**src/rtl/spi_byte_receiver_if.sv**
```systemverilog
// Pin and byte-strobe bundle of the SPI byte receiver: raw SPI pins in, echo pin and byte strobe out.
// The master modport is the SPI host / dispatcher side, the slave modport is the receiver itself.
interface spi_byte_receiver_if;
  logic       sclk;
  logic       mosi;
  logic       cs_n;
  logic       miso;
  logic       miso_oe;
  logic [7:0] rx_byte;
  logic       rdy;
  logic       overrun;
  logic       busy;

  modport master (
    output sclk, mosi, cs_n,
    input  miso, miso_oe, rx_byte, rdy, overrun, busy
  );

  modport slave (
    input  sclk, mosi, cs_n,
    output miso, miso_oe, rx_byte, rdy, overrun, busy
  );
endinterface

```
**src/rtl/spi_byte_receiver.sv**
```systemverilog
// SPI mode-0 slave: oversampled pins, MSB-first bytes, rdy held RDY_HOLD cycles, MISO echoes last byte.
// Byte and rdy appear on the 3rd clk edge after the raw 8th sclk rise; a byte completing while rdy is high is dropped and flags overrun.
module spi_byte_receiver #(
  parameter int RDY_HOLD = 4
) (
  input logic               clk,
  input logic               reset,
  spi_byte_receiver_if.slave bus
);

  typedef enum logic {
    ST_IDLE,
    ST_HOLD
  } rdy_state_t;

  localparam logic [4:0] HOLD_INIT = 5'(RDY_HOLD - 1);

  logic sclk_s1, sclk_s2, sclk_s3;
  logic mosi_s1, mosi_s2;
  logic cs_s1, cs_s2, cs_s3;

  logic       sclk_rise, sclk_fall;
  logic       cs_active, cs_start;
  logic       bit_rise, byte_done, accept, drop;
  logic [7:0] rx_next;

  logic [2:0] bit_cnt;
  logic [7:0] rx_shift;
  logic [7:0] tx_shift;
  logic [7:0] rx_byte_q;
  logic       overrun_q;

  rdy_state_t state, state_nxt;
  logic [4:0] hold_cnt, hold_nxt;

  always_ff @(posedge clk) begin
    if (!reset) begin
      sclk_s1 <= 1'b0;
      sclk_s2 <= 1'b0;
      sclk_s3 <= 1'b0;
      mosi_s1 <= 1'b0;
      mosi_s2 <= 1'b0;
      cs_s1   <= 1'b1;
      cs_s2   <= 1'b1;
      cs_s3   <= 1'b1;
    end else begin
      sclk_s1 <= bus.sclk;
      sclk_s2 <= sclk_s1;
      sclk_s3 <= sclk_s2;
      mosi_s1 <= bus.mosi;
      mosi_s2 <= mosi_s1;
      cs_s1   <= bus.cs_n;
      cs_s2   <= cs_s1;
      cs_s3   <= cs_s2;
    end
  end

  always_comb begin
    sclk_rise = sclk_s2 & ~sclk_s3;
    sclk_fall = ~sclk_s2 & sclk_s3;
    cs_active = ~cs_s2;
    cs_start  = ~cs_s2 & cs_s3;
    bit_rise  = cs_active & ~cs_start & sclk_rise;
    byte_done = bit_rise & (bit_cnt == 3'd7);
    accept    = byte_done & (state == ST_IDLE);
    drop      = byte_done & (state == ST_HOLD);
    rx_next   = {rx_shift[6:0], mosi_s2};
  end

  always_ff @(posedge clk) begin
    if (!reset) begin
      bit_cnt  <= 3'd0;
      rx_shift <= 8'h00;
    end else if (!cs_active || cs_start) begin
      bit_cnt  <= 3'd0;
      rx_shift <= 8'h00;
    end else if (bit_rise) begin
      bit_cnt  <= bit_cnt + 3'd1;
      rx_shift <= rx_next;
    end
  end

  always_ff @(posedge clk) begin
    if (!reset) begin
      rx_byte_q <= 8'h00;
    end else if (accept) begin
      rx_byte_q <= rx_next;
    end
  end

  always_ff @(posedge clk) begin
    if (!reset) begin
      overrun_q <= 1'b0;
    end else if (cs_start) begin
      overrun_q <= 1'b0;
    end else if (drop) begin
      overrun_q <= 1'b1;
    end
  end

  // The fall right after the 8th rise (bit_cnt already wrapped to 0) must not
  // shift, otherwise the freshly reloaded echo byte would lose its MSB.
  always_ff @(posedge clk) begin
    if (!reset) begin
      tx_shift <= 8'h00;
    end else if (cs_active) begin
      if (cs_start) begin
        tx_shift <= rx_byte_q;
      end else if (accept) begin
        tx_shift <= rx_next;
      end else if (drop) begin
        tx_shift <= rx_byte_q;
      end else if (sclk_fall && bit_cnt != 3'd0) begin
        tx_shift <= {tx_shift[6:0], 1'b0};
      end
    end
  end

  always_ff @(posedge clk) begin
    if (!reset) begin
      state    <= ST_IDLE;
      hold_cnt <= 5'd0;
    end else begin
      state    <= state_nxt;
      hold_cnt <= hold_nxt;
    end
  end

  always_comb begin
    state_nxt = state;
    hold_nxt  = hold_cnt;
    case (state)
      ST_IDLE: begin
        if (accept) begin
          state_nxt = ST_HOLD;
          hold_nxt  = HOLD_INIT;
        end
      end
      ST_HOLD: begin
        if (hold_cnt == 5'd0) begin
          state_nxt = ST_IDLE;
        end else begin
          hold_nxt = hold_cnt - 5'd1;
        end
      end
      default: begin
        state_nxt = ST_IDLE;
        hold_nxt  = 5'd0;
      end
    endcase
  end

  assign bus.miso    = tx_shift[7];
  assign bus.miso_oe = cs_active;
  assign bus.busy    = cs_active;
  assign bus.rx_byte = rx_byte_q;
  assign bus.rdy     = (state == ST_HOLD);
  assign bus.overrun = overrun_q;

endmodule
```
**src/flat_wrapper.sv**
```systemverilog
// flat-port wrapper written by rule: the top's interface ports become plain ports
module spi_byte_receiver_flat 
#(
  parameter int RDY_HOLD = 4
)
  (clk, reset, bus_sclk, bus_mosi, bus_cs_n, bus_miso, bus_miso_oe, bus_rx_byte, bus_rdy, bus_overrun, bus_busy);
  spi_byte_receiver_if bus_i ();
  input logic clk;
  input logic reset;
  input wire logic [$bits(bus_i.sclk)-1:0] bus_sclk;
  input wire logic [$bits(bus_i.mosi)-1:0] bus_mosi;
  input wire logic [$bits(bus_i.cs_n)-1:0] bus_cs_n;
  output wire logic [$bits(bus_i.miso)-1:0] bus_miso;
  output wire logic [$bits(bus_i.miso_oe)-1:0] bus_miso_oe;
  output wire logic [$bits(bus_i.rx_byte)-1:0] bus_rx_byte;
  output wire logic [$bits(bus_i.rdy)-1:0] bus_rdy;
  output wire logic [$bits(bus_i.overrun)-1:0] bus_overrun;
  output wire logic [$bits(bus_i.busy)-1:0] bus_busy;
  assign bus_i.sclk = bus_sclk;
  assign bus_i.mosi = bus_mosi;
  assign bus_i.cs_n = bus_cs_n;
  assign bus_miso = bus_i.miso;
  assign bus_miso_oe = bus_i.miso_oe;
  assign bus_rx_byte = bus_i.rx_byte;
  assign bus_rdy = bus_i.rdy;
  assign bus_overrun = bus_i.overrun;
  assign bus_busy = bus_i.busy;
  spi_byte_receiver #(.RDY_HOLD(RDY_HOLD)) u_core (.clk(clk), .reset(reset), .bus(bus_i));
endmodule
```
**config.mk**
```make
export PLATFORM = asap7
export DESIGN_NAME = spi_byte_receiver_flat
export DESIGN_NICKNAME = d
export VERILOG_FILES = /design/src/rtl/spi_byte_receiver_if.sv /design/src/rtl/spi_byte_receiver.sv /design/src/flat_wrapper.sv
export SDC_FILE = /design/constraint.sdc
export NUM_CORES = 1
export LEC_CHECK = 0
export BUFFER_PORTS_ARGS = -buffer_cell BUFx2_ASAP7_75t_R
export CORE_MARGIN = 1.5
export CORE_UTILIZATION = 50
export CORNER = TC
export CTS_CLUSTER_DIAMETER = 40
export DETAILED_ROUTE_END_ITERATION = 8
export GPL_TIMING_DRIVEN = 0
export PLACE_DENSITY_LB_ADDON = 0.2
export REMOVE_ABC_BUFFERS = 1
export SYNTH_ARGS = -nofsm -noshare
export SYNTH_HDL_FRONTEND = slang
export SYNTH_SLANG_ARGS = --single-unit
```
**constraint.sdc**
```tcl
# times in ps, capacitances in fF
create_clock -name clk -period 318 [get_ports clk]
set_clock_uncertainty 20 [all_clocks]
set_input_delay 31.8 -clock clk [delete_from_list [all_inputs] [get_ports clk]]
set_output_delay 31.8 -clock clk [all_outputs]
set_load 10 [all_outputs]
```
==> results.md, run 1 <==
* Lkg Pwr at approximately 31 nW
* Unrepaired setup endpoints after global routing: false
* Standard-cell rows at 26
* Setup violations, final at 0
* Critical-path top delay cell: DFFHQNx2
* Dominant cells by area after synthesis: DFFHQNx1 44%, OA211x2 11%, NAND2x1 9.9%, INVx1 5.4%, AND3x1 4.8%
* DR vias at 1915
* Port buffer count at 17
* Starting Density at 0.529
* CTS buffer count at 5
* Vias per cell at around 6.6
* Die H at 10.4 um
* Worst Path Required at about 340 ps
* Total wire length at 490 um
* Drt wl/cell at roughly 1.7 um
* Worst R2R Path Depth at 6
* Share of cells above drive strength 1 at 0.383
* Post-DRT Antenna Nets at 0
* Kind of critical path: reg -> reg
* Largest net degree at the start of global routing at 34
* Worst r2r src: u_core.bit_cnt[0]
* Slowest stage delay, CP at 69 ps
* DRT Pass-1 Iters at 4
* Register area share after synthesis at 0.438
* Worst hold start: reset
* Period utilization at 0.972
* Area of the mapped netlist at about 27 sq um
* HPWL Detailed at 318 um
* Critical-path maximum fanout at 7
* CTS sink cnt at 41
* Design area at about 32 sq um
* Hold EP: u_core.cs_s3
* CTS tree: built
* Warning count from the yosys run at 1
* Startpoint types: register
* Synth cell types at 25
* Number of global-route vias before repair at roughly 1800
* Die area at 108 sq um
* Ant diodes at 0
* DRT iter0 DRCs at 47
* PD cells at 9690 nW/um^2
* CP most frequent cell: OR4x1
* Async SR Flop Fraction at 0
* Synth top area share at 0.438
* Skew-Pair Late Insertion Delay at 55 ps
* Area leader, netlist: DFFHQNx1
* Maxcap violations at 0
* Status: complete, no violations
* Clock transition at path regs at 40 ps
* Pwr Total at 307 uW
* Filler instances at 287
* Gpl congestion at around 0.51
* Core area at 51.6 sq um
* Terminus of the critical flop-to-flop path: u_core.tx_shift[2]
* Slew margin rel. at 0.658
* Syn_area_per_cell at 0.130 sq um
* Top FF cell, synth: DFFHQNx1
* Placed Area at 28.8 sq um
* Minimum clock period at 309 ps
* Area Overhead vs Synth at 16.2%
* Final nets at 244
* Worst slew pin tran at 110 ps
* WHS Path Cells at 3
* Reg2reg setup slack at 9 ps
* Worst Setup SP: u_core.bit_cnt[0]
* CTS Buffer Depth at 2
* DRC viols at 0
* CP endpoint kind: register
* GRT Residual Overflow at 0
* Worst Hold Class: in -> reg
* First-pass GRT wire length at between 800 and 900 um
* Chip Width at 10.4 um
* Worst EP arrival at 331 ps
* Slew Limit Fails at 0
* CTS HTree Levels at 2
* Final count of hold timing violations at 0
* Number of synthesized register bits at 41
* VDD IR-drop max at 2440 uV
* Post-Synthesis Cells at between 200 and 250
* CTS root buf: BUFx2
* Max Clk Rate at 3240 MHz
* CP Cell Sequence: BUFx3 > OR4x1 > OR4x1 > NAND2x1 > AO221x1 > OA211x2
* IO Count at 18
* Total Routing Usage GR at 0.0570
[cells in the mapped netlist (all sizes together), types with 2 or more instances]
cell type	count
AND2	12
AND3	15
AND4	3
AO21	4
AO221	6
AO32	2
BUF	13
DFFHQN	41
INV	34
NAND2	31
NOR2	2
OA211	25
OR3	9
OR4	4
XNOR2	3
[final cells by class]
type                    count  area (sq um)  share of cell area
inverters                  34          1.49              0.0469
flip-flops and latches     41          12.0               0.379
repair buffers             34          2.62              0.0827
multi-input cells         123          12.8               0.403
clock buffers               8          1.31              0.0414
well taps                  52          1.52              0.0478
[placed cells by master (no fill, tap or decap), drive strengths merged]
cell type	netlist	final
BUF	13	42
DFFHQN	41	41
INV	34	34
NAND2	31	31
OA211	25	25
AND3	15	16
AND2	12	12
OR3	9	9
AO221	6	6
AO21	4	4
OR4	4	4
AND4	3	3
XNOR2	3	3
NOR2	2	2
AO32	2	2
NOR3	1	1
AND5	1	1
OA21	1	1
AO33	1	1
OAI21	1	1
AOI21	1	1
[sequential cells by signal (all words and copies together), names as in the netlist]
register and cells:
u_core.bit_cnt 3, u_core.bus.overrun 1, u_core.bus.rdy 1, u_core.bus.rx_byte 8, u_core.cs_s1 1, u_core.cs_s2 1, u_core.cs_s3 1, u_core.hold_cnt 5
u_core.mosi_s1 1, u_core.mosi_s2 1, u_core.rx_shift 7, u_core.sclk_s1 1, u_core.sclk_s2 1, u_core.sclk_s3 1, u_core.tx_shift 8
[power breakdown]
part,switching [mW],internal [mW],total (mW)
Sequential,0.00240,0.154,0.156
Clock,0.0525,0.0812,0.134
Combinational,0.00874,0.00830,0.0171
Total,0.0637,0.244,0.307
[layer usage]
metal / vias to the layer above / track usage / wire (um)
M6: 0 / 0 / 0
M1: 769 / - / -
M2: 1026 / 0.128 / 196
M5: 0 / 0.0126 / 5
M7: - / 0 / 0
M3: 112 / 0.111 / 239
M4: 8 / 0.0240 / 47
[timing repair]
| item | CTS | global route |
|---|---|---|
| hold buffers | 10 | 1 |
| resized for setup | 6 | 0 |
| pin swaps | 2 | 1 |
| setup endpoints to repair | 13 | 1 |
| setup buffers | 4 | 2 |
| cloned | 1 | 0 |
| endpoints found under the hold margin | 4 | 1 |
[through the flow]
stage               std cells  hold WS [ps]  TNS [ps]  utilization  worst slack (ps)
floorplan                 197          6.51     -1212            -             -92.7
global placement          266          26.8      -251        0.558             -30.8
detailed placement        266          27.8      -293        0.558             -34.1
CTS                       289         0.712         0        0.609              4.31
global route              292          13.5         0        0.615             0.748
finish                    292          11.7         0        0.615              8.89
[cells by family after synthesis]
family                 synth area share
AND/OR/NAND/NOR                   0.264
buffers and inverters             0.102
AO/OA/AOI/OAI                     0.178
flip-flops                        0.438
XOR/XNOR                         0.0176
[critical path: cells and delay by family, from the launching register on]
| family | cells | cell delay (ps) |
|---|---|---|
| compound gates | 2 | 64 |
| buf+inv | 1 | 26 |
| flops | 1 | 69 |
| simple gates | 3 | 117 |
[how the worst max path moves through the flow]
stage	to	slack, ps	cells after the start
final	u_core.tx_shift[2]	9	6
after global routing	u_core.tx_shift[3]	0.7	6
after CTS	u_core.tx_shift[1]	4	5
after detailed placement	u_core.tx_shift[2]	-34	5
after global placement	u_core.tx_shift[4]	-31	5
after floorplan	u_core.tx_shift[1]	-93	5
Note: power is estimated with default switching activity, not from simulation.
==> run 2, diff against run 1 <==
CORE_ASPECT_RATIO = 1.75   (was not set)
==> results.md, run 2 (synthesized netlist as in run 1, its figures left out) <==
* Most frequent cells in the layout: 37 x DFFHQNx1, 33 x INVx1, 30 x NAND2x1
* Slew margin rel. at 0.669
* Setup TNS at 0 ps
* PD cells at 8150 nW/um^2
* CTS Buffer Depth at 2
* Total Routing Usage GR at 0.0506
* Period utilization at 0.971
* Setup violations, final at 0
* CTS HTree Levels at 2
* Die area at 110 sq um
* Area Overhead vs Synth at 14.8%
* Worst Hold Class: in -> reg
* Max Clk Rate at 3240 MHz
* CTS buffer count at 5
* Minimum clock period at 309 ps
* DRC viols at 0
* CTS tree: built
* Share of cells above drive strength 1 at 0.379
* Number of global-route vias before repair at 1685
* DR WL M4 at 30 um
* GRT Residual Overflow at 0
* Kind of critical path: reg -> reg
* DR vias at 1830
* Pwr Total at ~260 uW
* CP endpoint kind: register
* Skew-Pair Late Insertion Delay at 55 ps
* DR WL M3 at 255 um
* Largest net degree at the start of global routing at 34
* Worst Path Required at 341 ps
* Ant diodes at 0
* Lkg Pwr at 29.8 nW
* Worst EP arrival at around 330 ps
* Hold_ws at approximately 1.7 ps
* Startpoint types: register
* Slew Limit Fails at 0
* Die H at between 10 and 15 um
* Filler instances at 289
* Clock transition at path regs at a little over 40 ps
* Maxcap violations at 0
* Starting Density at 0.519
* Chip Width at 8.59 um
* Gpl congestion at 0.494
* Design area at approximately 31 sq um
* Drt wl/cell at 1.53 um
* DRT iter0 DRCs at 49
* Critical-path maximum fanout at 12
* Cells after DPL at 284
* Port buffer count at 17
* Standard-cell rows at 35
* Layout Cells excl Fill at 305
* HPWL Detailed at 307 um
* Worst slew pin tran at roughly 110 ps
* Core area at between 50 and 60 sq um
* CTS sink cnt at 41
* Unrepaired setup endpoints after global routing: false
* VDD IR-drop max at slightly above 4000 uV
* Vias per cell at approximately 6.0
* First-pass GRT wire length at 738 um
* Total wire length at 467 um
* Final Core Density at 0.596
* Final count of hold timing violations at 0
* M2 wire length at about 170 um
* CTS root buf: BUFx2
* IO Count at 18
* Final nets at 239
* Final worst slack at 9.36 ps
* Most common cell after layout, fill and taps aside: DFFHQNx1
* DRT Pass-1 Iters at 3
* Post-DRT Antenna Nets at 0
* Worst slack, placed at -32.3 ps
* Status: complete, no violations
* Placed Area at 29.3 sq um
[run 2: cell count changes in the layout (fill, tap and decap cells not counted), sizes merged]
cell,previous run,this run
INV,34,36
BUF,42,35
[run 2: final cells by class]
class	count	area [sq um]	share of cell area
Clock buffer	6	0.569	0.0181
Sequential cell	41	12.0	0.383
Clock inverter	2	0.146	0.00465
Multi-Input combinational cell	123	12.8	0.409
Timing Repair Buffer	29	2.25	0.0716
Tap cell	70	2.04	0.0651
Inverter	34	1.50	0.0479
[run 2: final timing paths]
check	startpoint	slack (ps)	cells after the start	endpoint
worst max register to register	u_core.bit_cnt[0]	9	6	u_core.tx_shift[7]
worst min register to register	u_core.cs_s1	25	1	u_core.cs_s2
worst max-delay path	u_core.bit_cnt[0]	9	6	u_core.tx_shift[7]
worst min-delay path	reset	2	2	u_core.cs_s2
[run 2: worst max-delay path: stages (launching register included)]
cell and delay, ps:
DFFHQNx2 68, BUFx3 29, NOR3x1 17, AND5x2 55, AND2x2 45, AO221x1 34
OA211x2 25
[run 2: metal layers]
layer	part of all wire	vias up	global-route usage
M1	-	759	-
M2	0.36	1002	0.0930
M3	0.55	58	0.116
M4	0.064	11	0.0174
M5	0.026	0	0.0165
M6	0	0	0
M7	0	-	0
[run 2: where the power goes]
group / total [mW] / internal, mW / switching (mW)
Clock: 0.0827 / 0.0318 / 0.0509
Combinational: 0.0163 / 0.00774 / 0.00855
Sequential: 0.156 / 0.154 / 0.00233
[run 2: what timing repair did]
item | in CTS | in global routing
gates cloned | 0 | 1
resized for setup | 6 | 2
pin swaps | 2 | 2
endpoints found under the setup margin | 13 | 8
setup buffers | 3 | 2
hold endpoints to repair | 3 | 1
hold buffers | 6 | 1
==> run 3, diff against run 2 <==
BUFFER_PORTS_ARGS = not set   (was -buffer_cell BUFx2_ASAP7_75t_R)
DONT_BUFFER_PORTS = 1   (was not set)
==> results.md, run 3 (synthesized netlist as in run 1, its figures left out) <==
* First-pass GRT wire length at 849 um
* Status: finished, violations left
* Slew margin rel. at 0.655
* CTS Buffer Depth at 2
* Port buffer count at 0
* Total Routing Usage GR at 0.0571
* Max Clk Rate at just over 3000 MHz
* Final Core Density at 0.618
* DRT iter0 DRCs at 38
* Core area at 52.6 sq um
* Hold_ws at -34.3 ps
* Worst Setup SP: u_core.cs_s2
* Chip Width at 8.59 um
* CTS tree: built
* Setup violations, final at 7
* Minimum clock period at 322 ps
* Ant diodes at 0
* Critical-path maximum fanout at 12
* Kind of critical path: reg -> reg
* Period utilization at 1.01
* CTS HTree Levels at 2
* Worst Path Required at around 350 ps
* CTS buffer count at 5
* CTS sink cnt at 41
* PD cells at around 8000 nW/um^2
* DR vias at 1948
* Maxcap violations at 0
* Failing checks: hold timing, setup timing
* Final nets at 252
* Slew Limit Fails at 0
* Filler instances at 275
* Die area at around 110 sq um
* Most common cell after layout, fill and taps aside: BUFx2
* Die H at 12.8 um
* Area Overhead vs Synth at 19.0%
* Worst slack, placed at -128 ps
* Drt wl/cell at 1.55 um
* Vias per cell at 6.13
* Largest net degree at the start of global routing at 34
* DR WL M3 at between 200 and 300 um
* Total wire length at about 490 um
* CTS Hold Buffers Added at 39
* M2 wire length at between 150 and 200 um
* CTS root buf: BUFx2
* Final count of hold timing violations at 21
* Worst r2r src: u_core.cs_s2
* Number of global-route vias before repair at between 1500 and 2000
* Standard-cell rows at 35
* CP endpoint kind: register
* Worst Hold Class: in -> reg
* DR WL M4 at 35 um
* Share of cells above drive strength 1 at 0.407
* Gpl congestion at 0.507
* Worst hold start: reset
* VDD IR-drop max at 4970 uV
* Lkg Pwr at approximately 31 nW
* Final worst slack at -3.97 ps
* GRT Residual Overflow at 0
* DRT Pass-1 Iters at 3
* Unrepaired setup endpoints after global routing: true
* Worst EP arrival at 356 ps
* DRC viols at 0
* Post-DRT Antenna Nets at 0
* Skew-Pair Late Insertion Delay at 54 ps
* Most frequent cells in the layout: 46 x BUFx2, 39 x DFFHQNx1, 33 x INVx1
* HPWL Detailed at 316 um
* Startpoint types: register
* Clock transition at path regs at 38 ps
* Starting Density at 0.519
* Worst slew pin tran at 110 ps
* IO Count at 18
## run 3: worst paths after layout
path                         to  slack (ps)  depth (start not counted)
max          u_core.tx_shift[4]          -4                          6
max reg2reg  u_core.tx_shift[4]          -4                          6
min reg2reg   u_core.bit_cnt[2]          58                          2
min          u_core.hold_cnt[3]         -34                          1
## run 3: cell type report
cell class / instances / area (sq um) / area share
multi-input cells: 122 / 12.8 / 0.396
flip-flops and latches: 41 / 12.0 / 0.370
repair buffers: 43 / 3.24 / 0.0997
well taps: 70 / 2.04 / 0.0629
inverters: 34 / 1.50 / 0.0463
clock buffers: 8 / 0.846 / 0.0260
## run 3: routing by layer
layer  share of wire  track usage  up-vias
M1                 -            -      783
M2              0.33        0.102     1059
M3              0.58        0.138       90
M4             0.071       0.0195       16
M5             0.018       0.0118        0
M6                 0            0        0
M7                 0            0        -
## run 3: metrics by stage
| stage | setup TNS (ps) | total power, mW | instances | hold slack (ps) | instance area [sq um] |
|---|---|---|---|---|---|
| 3_5_place_dp | -1934 | 0.175 | 267 | 9.97 | 28.0 |
| 3_3_place_gp | -1806 | 0.175 | 267 | 9.68 | 28.0 |
| 4_1_cts | 0 | 0.268 | 318 | -40.5 | 32.5 |
| 5_1_grt | -47.5 | 0.272 | 318 | -40.5 | 32.5 |
| 6_report | -12.1 | 0.267 | 318 | -34.3 | 32.5 |
| 2_1_floorplan | -1212 | 0.174 | 197 | 6.51 | 26.0 |
## run 3: power breakdown
part | internal [mW] | switching [mW] | total (mW) | leakage, nW
combinational | 0.00923 | 0.00641 | 0.0157 | 21.3
clock | 0.0454 | 0.0483 | 0.0937 | 1.02
sequential | 0.154 | 0.00352 | 0.158 | 9.18
total | 0.209 | 0.0582 | 0.267 | 31.5
## run 3: worst max-delay path, stage by stage, from the launching register on
cell and delay, ps:
DFFHQNx3 117, NAND2x2 19, OR4x2 54, BUFx6f 26, AND3x1 20, AO221x1 31
OA211x2 32
## run 3: repair_timing
item / in CTS / in global routing
pin swaps: 2 / 5
endpoints found under the hold margin: 33 / 21
setup buffers: 4 / 0
gates resized for setup: 9 / 0
setup endpoints to repair: 34 / 9
